`src/rtl/fib_term_buffer.sv`:
```
// Samples a free-running Fibonacci term stream, checks each sample against the
// recurrence, and queues {term, capture index} pairs in a FIFO drained by valid/ready.
module fib_term_buffer #(
  parameter int DEPTH = 8,
  parameter int WIDTH = 32
) (
  input  logic                       clk,
  input  logic                       rst,
  input  logic [WIDTH-1:0]           fib_in,
  input  logic                       capture,
  output logic [WIDTH-1:0]           out_data,
  output logic [7:0]                 out_index,
  output logic                       out_valid,
  input  logic                       out_ready,
  output logic [$clog2(DEPTH):0]     count,
  output logic                       full,
  output logic                       seq_err,
  output logic                       ovf,
  output logic [7:0]                 drop_cnt
);

  localparam int AW = $clog2(DEPTH);
  localparam int CW = AW + 1;

  typedef enum logic [1:0] {CK_EMPTY, CK_ONE, CK_RUN} ck_state_t;

  logic [WIDTH-1:0] data_mem [DEPTH];
  logic [7:0]       idx_mem  [DEPTH];
  logic [AW-1:0]    rd_ptr, wr_ptr;
  logic [7:0]       cap_idx;
  logic [CW-1:0]    count_next;
  logic             push, pop, drop;

  ck_state_t        state, state_next;
  logic [WIDTH-1:0] h0, h1, h0_next, h1_next, pair_sum;
  logic             seq_hit, ovf_hit;

  assign out_valid = (count != '0);
  assign pop       = out_valid & out_ready;
  // A pop on the same edge frees a slot, so a full FIFO can still accept a push.
  assign push      = capture & (~full | pop);
  assign drop      = capture & ~push;

  assign out_data  = out_valid ? data_mem[rd_ptr] : '0;
  assign out_index = out_valid ? idx_mem[rd_ptr]  : '0;

  always_comb begin
    count_next = count;
    case ({push, pop})
      2'b10:   count_next = count + 1'b1;
      2'b01:   count_next = count - 1'b1;
      default: count_next = count;
    endcase
  end

  assign pair_sum = h0 + h1;

  // Any capture gap breaks adjacency with the generator, so history restarts.
  always_comb begin
    state_next = CK_EMPTY;
    h0_next    = h0;
    h1_next    = h1;
    seq_hit    = 1'b0;
    ovf_hit    = 1'b0;
    if (capture) begin
      case (state)
        CK_EMPTY: begin
          h1_next    = fib_in;
          state_next = CK_ONE;
        end
        CK_ONE: begin
          h0_next    = h1;
          h1_next    = fib_in;
          state_next = CK_RUN;
        end
        CK_RUN: begin
          seq_hit    = (fib_in != pair_sum);
          ovf_hit    = (fib_in < h1);
          h0_next    = h1;
          h1_next    = fib_in;
          state_next = CK_RUN;
        end
        default: state_next = CK_EMPTY;
      endcase
    end
  end

  always_ff @(posedge clk) begin
    if (!rst) begin
      rd_ptr   <= '0;
      wr_ptr   <= '0;
      count    <= '0;
      full     <= 1'b0;
      cap_idx  <= '0;
      drop_cnt <= '0;
      seq_err  <= 1'b0;
      ovf      <= 1'b0;
      state    <= CK_EMPTY;
      h0       <= '0;
      h1       <= '0;
    end else begin
      count <= count_next;
      full  <= (count_next == CW'(DEPTH));
      if (push) wr_ptr <= wr_ptr + 1'b1;
      if (pop)  rd_ptr <= rd_ptr + 1'b1;
      if (capture) cap_idx <= cap_idx + 8'd1;
      if (drop && drop_cnt != 8'hFF) drop_cnt <= drop_cnt + 8'd1;
      if (seq_hit) seq_err <= 1'b1;
      if (ovf_hit) ovf <= 1'b1;
      state <= state_next;
      h0    <= h0_next;
      h1    <= h1_next;
    end
  end

  always_ff @(posedge clk) begin
    if (rst && push) begin
      data_mem[wr_ptr] <= fib_in;
      idx_mem[wr_ptr]  <= cap_idx;
    end
  end

endmodule
```
`config.mk`:
```
export PLATFORM = ihp-sg13g2
export DESIGN_NAME = fib_term_buffer
export DESIGN_NICKNAME = d
export VERILOG_FILES = /design/src/rtl/fib_term_buffer.sv
export SDC_FILE = /design/constraint.sdc
export NUM_CORES = 1
export LEC_CHECK = 0
export BUFFER_PORTS_ARGS = -buffer_cell sg13g2_buf_2
export CAP_MARGIN = 20
export CORE_UTILIZATION = 50
export DETAILED_ROUTE_END_ITERATION = 10
export HOLD_SLACK_MARGIN = 0.15
export PLACE_DENSITY = 0.69
export SLEW_MARGIN = 40
export SYNTH_ARGS = -nofsm -noshare
export SYNTH_HDL_FRONTEND = slang
export SYNTH_SLANG_ARGS = --single-unit
```
`constraint.sdc`:
```
create_clock -name clk -period 2.5 [get_ports clk]
set_input_delay 0.25 -clock clk [delete_from_list [all_inputs] [get_ports clk]]
set_output_delay 0.25 -clock clk [all_outputs]
set_load 0.01 [all_outputs]
```
`ihp-sg13g2_excerpts/config.mk`:
```
# From ihp-sg13g2/config.mk (excerpt)
# The design's config.mk overrides what is set with ?=.
export DONT_USE_CELLS += \
sg13g2_lgcp_1 \
sg13g2_sighold \
sg13g2_slgcp_1 \
sg13g2_dfrbp_2
export IO_PLACER_V ?= Metal2
export IO_PLACER_H ?= Metal3
export MIN_ROUTING_LAYER    ?= Metal2
export MAX_ROUTING_LAYER    ?= Metal5
```
`ihp-sg13g2_excerpts/tech.lef`:
```
# From ihp-sg13g2/lef/sg13g2_tech.lef (excerpt)
LAYER Metal2
  TYPE ROUTING ;
  DIRECTION VERTICAL ;
  PITCH 0.48 ;
  WIDTH 0.20 ;
END Metal2
LAYER Metal3
  TYPE ROUTING ;
  DIRECTION HORIZONTAL ;
  PITCH 0.42 ;
  WIDTH 0.20 ;
END Metal3
LAYER Metal4
  TYPE ROUTING ;
  DIRECTION VERTICAL ;
  PITCH 0.48 ;
  WIDTH 0.20 ;
END Metal4
LAYER Metal5
  TYPE ROUTING ;
  DIRECTION HORIZONTAL ;
  PITCH 0.42 ;
  WIDTH 0.20 ;
END Metal5
# From ihp-sg13g2/lef/sg13g2_stdcell.lef (excerpt)
SITE CoreSite
  CLASS CORE ;
  SIZE 0.48 BY 3.78 ;
END CoreSite
```
`ihp-sg13g2_excerpts/setRC.tcl`:
```
# From ihp-sg13g2/setRC.tcl (excerpt)
# Resistance in kohm and capacitance in pF, per um of wire. Final timing uses extracted values instead.
set_layer_rc -layer Metal2 -resistance 2.53519E-03 -capacitance 1.69121E-04
set_layer_rc -layer Metal3 -resistance 1.54329E-03 -capacitance 1.82832E-04
set_layer_rc -layer Metal4 -resistance 6.31424E-04 -capacitance 1.66454E-04
set_layer_rc -layer Metal5 -resistance 6.84051E-04 -capacitance 8.57431E-05
set_wire_rc -signal -resistance 2.07259E-03 -capacitance 1.73072E-04
set_wire_rc -clock -resistance 2.48603E-03 -capacitance 1.44812E-04
```
`ihp-sg13g2_excerpts/cells.lib`:
```
/* Parts of the Liberty data used for synthesis and timing (excerpt, values as in the source).
   Cells: for some kinds of gate, the type with the most total area after synthesis. It also covers
   part of the worst setup path after layout. Delay tables are given for some arcs of that path.
   Other cells, attributes and tables are omitted. */
/* ihp-sg13g2/lib/sg13g2_stdcell_typ_1p20V_25C.lib */
library (sg13g2_stdcell_typ_1p20V_25C) {
  delay_model : table_lookup;
  capacitive_load_unit (1,pf);
  leakage_power_unit : "1pW";
  time_unit : "1ns";
  voltage_unit : "1V";
  input_threshold_pct_fall : 50;
  input_threshold_pct_rise : 50;
  nom_temperature : 25;
  nom_voltage : 1.2;
  output_threshold_pct_fall : 50;
  output_threshold_pct_rise : 50;
  slew_lower_threshold_pct_fall : 20;
  slew_lower_threshold_pct_rise : 20;
  slew_upper_threshold_pct_fall : 80;
  slew_upper_threshold_pct_rise : 80;
  operating_conditions (sg13g2_stdcell_typ_1p20V_25C) {
    process : 1;
    temperature : 25;
    voltage : 1.2;
  }
  lu_table_template (TIMING_DELAY_7x7ds1) {
    variable_1 : input_net_transition;
    variable_2 : total_output_net_capacitance;
  }
  cell (sg13g2_a21oi_1) {
    area : 9.072;
    cell_leakage_power : 114.477;
    pin (Y) {
      direction : "output";
      function : "!((A1*A2)+B1)";
    }
    pin (A1) {
      direction : "input";
      capacitance : 0.00301392;
      rise_capacitance : 0.00298592;
      fall_capacitance : 0.00304192;
    }
    pin (A2) {
      direction : "input";
      capacitance : 0.00304949;
      rise_capacitance : 0.00309582;
      fall_capacitance : 0.00300316;
    }
    pin (B1) {
      direction : "input";
      capacitance : 0.00287829;
      rise_capacitance : 0.0029488;
      fall_capacitance : 0.00280779;
    }
  }
  cell (sg13g2_dfrbpq_1) {
    area : 48.9888;
    cell_leakage_power : 510.516;
    pin (Q) {
      direction : "output";
      function : "IQ";
    }
    pin (CLK) {
      direction : "input";
      capacitance : 0.00276968;
      rise_capacitance : 0.00296935;
      fall_capacitance : 0.00253673;
    }
    pin (D) {
      direction : "input";
      capacitance : 0.00141962;
      rise_capacitance : 0.00140953;
      fall_capacitance : 0.00142972;
    }
    pin (RESET_B) {
      direction : "input";
      capacitance : 0.00508666;
      rise_capacitance : 0.00509659;
      fall_capacitance : 0.00507838;
    }
    ff (IQ,IQN) {
      clear : "RESET_B'";
      clocked_on : "CLK";
      next_state : "D";
    }
  }
  cell (sg13g2_mux2_1) {
    area : 18.144;
    cell_leakage_power : 246.339;
    pin (X) {
      direction : "output";
      function : "(!S*A0)+(S*A1)";
    }
    pin (A0) {
      direction : "input";
      capacitance : 0.00278055;
      rise_capacitance : 0.00282301;
      fall_capacitance : 0.00273808;
    }
    pin (A1) {
      direction : "input";
      capacitance : 0.00288461;
      rise_capacitance : 0.0029269;
      fall_capacitance : 0.00284232;
    }
    pin (S) {
      direction : "input";
      capacitance : 0.00505031;
      rise_capacitance : 0.00509659;
      fall_capacitance : 0.00500403;
    }
  }
  cell (sg13g2_nand2_1) {
    area : 7.2576;
    cell_leakage_power : 81.2456;
    pin (Y) {
      direction : "output";
      function : "!(A*B)";
    }
    pin (A) {
      direction : "input";
      capacitance : 0.00288593;
      rise_capacitance : 0.00292764;
      fall_capacitance : 0.00284422;
    }
    pin (B) {
      direction : "input";
      capacitance : 0.00297812;
      rise_capacitance : 0.00309603;
      fall_capacitance : 0.0028602;
    }
  }
  cell (sg13g2_nor4_1) {
    area : 10.8864;
    pin (Y) {
      direction : "output";
      function : "!(A+B+C+D)";
      timing () {
        related_pin : "C";
        timing_sense : negative_unate;
        timing_type : combinational;
        cell_rise (TIMING_DELAY_7x7ds1) {
          index_1 ("0.0186, 0.0966, 0.174, 0.3294, 0.6408, 1.263, 2.5074");
          index_2 ("0.001, 0.0234, 0.039, 0.0648, 0.108, 0.18, 0.3");
          values ( \
            "0.0976314, 0.364548, 0.54786, 0.850522, 1.35733, 2.20188, 3.60953", \
            "0.121566, 0.390387, 0.574334, 0.877756, 1.38513, 2.22972, 3.63807", \
            "0.138547, 0.414868, 0.598958, 0.902999, 1.41077, 2.25563, 3.66303", \
            "0.163263, 0.464243, 0.65016, 0.954189, 1.46602, 2.3075, 3.71508", \
            "0.196513, 0.553397, 0.750414, 1.06015, 1.56927, 2.41505, 3.82401", \
            "0.248166, 0.692321, 0.918785, 1.25439, 1.78005, 2.62844, 4.03674", \
            "0.331906, 0.897811, 1.17703, 1.5711, 2.1554, 3.04668, 4.46944" \
          );
        }
      }
    }
    pin (A) {
      direction : "input";
      capacitance : 0.00298675;
      rise_capacitance : 0.0029524;
      fall_capacitance : 0.00302109;
    }
    pin (B) {
      direction : "input";
      capacitance : 0.003003;
      rise_capacitance : 0.00299387;
      fall_capacitance : 0.00301212;
    }
    pin (C) {
      direction : "input";
      capacitance : 0.00297233;
      rise_capacitance : 0.00298617;
      fall_capacitance : 0.00295848;
    }
    pin (D) {
      direction : "input";
      capacitance : 0.00283259;
      rise_capacitance : 0.00292446;
      fall_capacitance : 0.00274073;
    }
  }
  cell (sg13g2_o21ai_1) {
    area : 9.072;
    cell_leakage_power : 126.64;
    pin (Y) {
      direction : "output";
      function : "!((A1+A2)*B1)";
    }
    pin (A1) {
      direction : "input";
      capacitance : 0.00337155;
      rise_capacitance : 0.00346418;
      fall_capacitance : 0.00327892;
    }
    pin (A2) {
      direction : "input";
      capacitance : 0.0033406;
      rise_capacitance : 0.00352754;
      fall_capacitance : 0.00315366;
    }
    pin (B1) {
      direction : "input";
      capacitance : 0.00320963;
      rise_capacitance : 0.00329962;
      fall_capacitance : 0.00311964;
    }
  }
  cell (sg13g2_xnor2_1) {
    area : 14.5152;
    pin (Y) {
      direction : "output";
      function : "!(A^B)";
      timing () {
        related_pin : "B";
        timing_sense : non_unate;
        timing_type : combinational;
        cell_rise (TIMING_DELAY_7x7ds1) {
          index_1 ("0.0186, 0.0966, 0.174, 0.3294, 0.6408, 1.263, 2.5074");
          index_2 ("0.001, 0.0234, 0.039, 0.0648, 0.108, 0.18, 0.3");
          values ( \
            "0.04714, 0.18021, 0.270233, 0.418857, 0.667403, 1.08137, 1.77114", \
            "0.0754391, 0.216223, 0.306536, 0.455278, 0.70431, 1.11826, 1.80917", \
            "0.0931871, 0.250497, 0.341779, 0.490536, 0.739384, 1.15429, 1.84316", \
            "0.117208, 0.310498, 0.410206, 0.56315, 0.812356, 1.22616, 1.91621", \
            "0.149833, 0.402467, 0.524303, 0.697577, 0.959387, 1.37655, 2.06584", \
            "0.191337, 0.52849, 0.685582, 0.903255, 1.20989, 1.66133, 2.36013", \
            "0.243792, 0.692733, 0.905899, 1.19166, 1.58563, 2.13011, 2.91259" \
          );
        }
      }
    }
    pin (A) {
      direction : "input";
      capacitance : 0.00562179;
      rise_capacitance : 0.00565498;
      fall_capacitance : 0.0055886;
    }
    pin (B) {
      direction : "input";
      capacitance : 0.00508831;
      rise_capacitance : 0.00510961;
      fall_capacitance : 0.00506701;
    }
  }
}
```
# Cells and area after synthesis, for the excerpt's cell types

Cells by type:

| library cell     | number | area (um2) |
|---|---|---|
| dfrbpq_1         | 418    | 20477.3 |
| mux2_1           | 299    | 5425.1 |
| nand2_1          | 173    | 1255.6 |
| a21oi_1          | 116    | 1052.4 |
| o21ai_1          | 112    | 1016.1 |
| xnor2_1          | 67     | 972.5 |
| nor4_1           | 13     | 141.5 |
| other types (36) | 855    | 10673.3 |
| all cells        | 2053   | 41013.7 |

# Slew, load and delay along the final worst setup path

Extracted parasitics: loads include the wires, and delays are computed at the effective capacitance, not at the whole load.

Path kind: input -> register
Input arrival: 0.2500 ns

Arc by arc:

| library cell  | arc     | edge in and out | input wire delay (ns) | input transition (ns) | fanout | load (pF) | cell delay (ns) |
|---|---|---|---|---|---|---|---|
| dlygate4sd3_1 | A -> X  | fall -> fall    | 0.0000                | 0.0000                | 1      | 0.0056    | 0.3647 |
| buf_2         | A -> X  | fall -> fall    | 0.0001                | 0.0440                | 4      | 0.0224    | 0.1016 |
| xnor2_1       | B -> Y  | fall -> rise    | 0.0003                | 0.0464                | 2      | 0.0122    | 0.1249 |
| xnor2_1       | B -> Y  | rise -> rise    | 0.0002                | 0.1322                | 4      | 0.0197    | 0.2076 |
| nor3_1        | C -> Y  | rise -> fall    | 0.0003                | 0.1959                | 1      | 0.0049    | 0.0794 |
| nor4_1        | B -> Y  | fall -> rise    | 0.0000                | 0.0549                | 1      | 0.0038    | 0.1566 |
| nand4_1       | A -> Y  | rise -> fall    | 0.0000                | 0.1280                | 1      | 0.0085    | 0.1552 |
| nor4_2        | A -> Y  | fall -> rise    | 0.0001                | 0.1369                | 1      | 0.0060    | 0.1756 |
| nand4_1       | D -> Y  | rise -> fall    | 0.0001                | 0.1202                | 1      | 0.0037    | 0.1365 |
| or4_1         | C -> X  | fall -> fall    | 0.0000                | 0.0902                | 1      | 0.0056    | 0.2075 |
| nor4_1        | C -> Y  | fall -> rise    | 0.0001                | 0.0488                | 1      | 0.0051    | 0.1561 |
| nand4_1       | A -> Y  | rise -> fall    | 0.0000                | 0.1491                | 1      | 0.0063    | 0.1424 |
| nor4_2        | D -> Y  | fall -> rise    | 0.0001                | 0.1197                | 1      | 0.0068    | 0.1274 |
| a21oi_2       | A1 -> Y | rise -> fall    | 0.0000                | 0.1267                | 1      | 0.0036    | 0.0772 |

Data arrival time: 2.4642 ns
Data required time: 2.6661 ns
Slack: 0.2019 ns

==> run metrics <==
hold crit path type input pin to register; Reg clk slew, reported paths 0.03 ns; antenna viol nets, final 0; H-tree depth 3; initial core utilization 50.6%; DR DRC count 0; Power Total 19.2 mW; vias per inst 5.97; #FFs+latches synth 418; clock buffer depth 3; share of layout cells above drive strength 1 8.83%; VDD IR-drop max 11.3 mV; first-pass GRT wire length 118 mm; area share of the largest cell type after synthesis 49.9%; Die Y 321 um; Slew HR 72.9%; Setup violations, final 0; number of max-cap violations 0; Post-CTS Setup Bufs 0; DP Wirelength 58.8 mm; dpl cell area 43900 um^2; Seq/Total Area, Yosys 49.9%; vias in the first global route 16.4k; HP Start fib_in[22]; cell repeated most along the worst path nand4_1; largest cells by area after synthesis dfrbpq_1, mux2_1, mux4_1; Rows 75; Post-synth top cells dfrbpq_1, mux2_1, nand2_1; Clock Latency Late Sink 0.29 ns; CP max stage delay 0.36 ns; Hold Crit Depth 3; Clock Tree Root buf_16; Worst Skew 0.0107 ns; CTS Sinks 418; Final Util 58.0%; # fillers 4097; GPL Wtd Cong 0.511; # port buffers 91; Iter 0 DRT Violations 732; n_taps 0; Metal2 Wirelength 40.5 mm; Worst-Margin Slew 0.680 ns; Max FO, Critical Path 4; 1st-pass router iterations 4; Total Wirelength 76.6 mm; status finished clean; Metal4 WL 1.82 mm; critical path class input pin to register; PwrDens 409 nW/um^2; dpl ws 0.257 ns; fin nets 2627; largest net degree at the start of global routing 9; final worst-path cycle share 91.9%; core area 81100 um^2; Critical R2R Launch h1[4]; vias 15.5k; post-synthesis cell count 2053; TritonCTS clock tree built; count leader, synth dfrbpq_1; Yosys top cell by area dfrbpq_1; final setup margin 0.202 ns; reg2reg setup slack 0.23 ns; Yosys Warn Count 1; Area Overhead vs Synth 14.8%; reg2reg path depth 12; WP data required 2.67 ns; Avg WL per Cell 29.5 um; unrepaired setup endpoints after global routing no; diode count 0; Chip Width 321 um; Slew Limit Fails 0; CTS buffer count 62; mapped cell area 41000 um^2; Metal3 routed WL 34.2 mm; GRT Total Usage 9.63%; Post-Syn Area per Cell 20.0 um^2; Cell Chain, Critical Path dlygate4sd3_1 > buf_2 > xnor2_1 > xnor2_1 > nor3_1 > nor4_1 > nand4_1 > nor4_2 > nand4_1 > or4_1 > nor4_1 > nand4_1 > nor4_2 > a21oi_2; WHS Endpoint h1[22]; Setup TNS 0 ns; max-fanout violation count 0; WP data arrival 2.46 ns; initial antenna violation count 0; Critical Path Start Type input pin; min Tclk post-route 2.30 ns; IO Pins 92; post-synthesis cell type count 43; leak pwr 2420 nW; main flop type after synthesis dfrbpq_1; cell area after layout 47100 um^2; Congestion Overflow GR 0; endpoints failing hold 0; Highest Clock Rate 435 MHz; Worst R2R End seq_err; slowest cell on the critical path dlygate4sd3_1; DIE AREA 103000 um^2; Setup crit end kind register
[per-layer routing]
metal / share of wire (%) / global-route usage, %
Metal3: 45 / 15.6
Metal5: 0.037 / 0
Metal2: 53 / 23.4
Metal4: 2.4 / 0.165
[power by group]
part           total [mW]  internal, mW  switching (mW)
logic                2.63          1.35            1.28
clock network        5.82          3.83            1.98
registers            10.8          10.4           0.384
total                19.2          15.6            3.65
[per-stage QoR]
step | hold WS [ns] | instances
after floorplan | 0.262 | 2470
after global placement | 0.271 | 2516
after detailed placement | 0.277 | 2516
after CTS | 0.150 | 2593
after global routing | 0.154 | 2593
final | 0.185 | 2593
[critical path: cells and delay by family]
kind | cells | cell delay [ns]
XOR/XNOR | 2 | 0.33
AO/OA/AOI/OAI | 1 | 0.08
buffers and inverters | 2 | 0.46
AND/OR/NAND/NOR | 9 | 1.36
[registers in the layout, summed over array words and instances, names as in the netlist, named ones only]
signal and cells:
rd_ptr 3, seq_err 1, drop_cnt 8, ovf 1, state 2, h1 32, idx_mem 64, h0 32
wr_ptr 3, cap_idx 8, count 4, data_mem 256, full 1
[cells by family (layout without fill, tap and decap cells)]
kind of cell,count (synthesis),count (layout),synth area share (%)
multiplexers,382,382,20.8
AO/OA/AOI/OAI,274,274,6.44
buffers and inverters,283,406,6.81
other,1,418,0.0177
AND/OR/NAND/NOR,596,596,12.5
flip-flops,418,418,49.9
XOR/XNOR,99,99,3.50
[timing repair]
action	4_1_cts	5_1_grt
resized for setup	1	1
hold buffers	11	0
endpoints found under the setup margin	1	7
hold endpoints to repair	12	0
[how the worst max path moves through the flow]
stage	slack [ns]	cells after the start	from	to
after detailed placement	0.26	10	count[1]	idx_mem[3][0]
after global routing	0.06	12	h1[4]	seq_err
after floorplan	0.56	13	fib_in[2]	seq_err
after global placement	0.28	13	fib_in[2]	seq_err
after CTS	0.07	8	count[1]	out_data[23]
final	0.20	14	fib_in[24]	seq_err
[cell type report]
cell class	instances	area, um^2	share of cell area (%)
Timing Repair Buffer	294	2560	5.45
Tie cell	418	3030	6.44
Multi-Input combinational cell	1351	17700	37.7
Sequential cell	418	20500	43.5
Inverter	46	259	0.551
Clock buffer	66	2990	6.36
[layout by cell type, fill, tap and decap left out, types with 6 or more instances in the layout]
| master | count |
|---|---|
| nor2_2 | 6 |
| xor2_1 | 32 |
| nor3_1 | 23 |
| or2_1 | 22 |
| a22oi_1 | 21 |
| inv_1 | 43 |
| dlygate4sd3_1 | 11 |
| a221oi_1 | 13 |
| buf_4 | 7 |
| tiehi | 418 |
| nand2b_1 | 88 |
| nand4_1 | 15 |
| mux2_1 | 299 |
| nand3_1 | 32 |
| a21o_1 | 9 |
| o21ai_1 | 112 |
| dfrbpq_1 | 418 |
| buf_16 | 66 |
| nor2b_1 | 15 |
| nor4_1 | 13 |
| nor2_1 | 116 |
| and2_1 | 51 |
| nand2_1 | 173 |
| mux4_1 | 80 |
| nand3b_1 | 10 |
| buf_1 | 154 |
| a21oi_1 | 116 |
| xnor2_1 | 67 |
| buf_2 | 118 |
(Power assumes the default switching activity.)
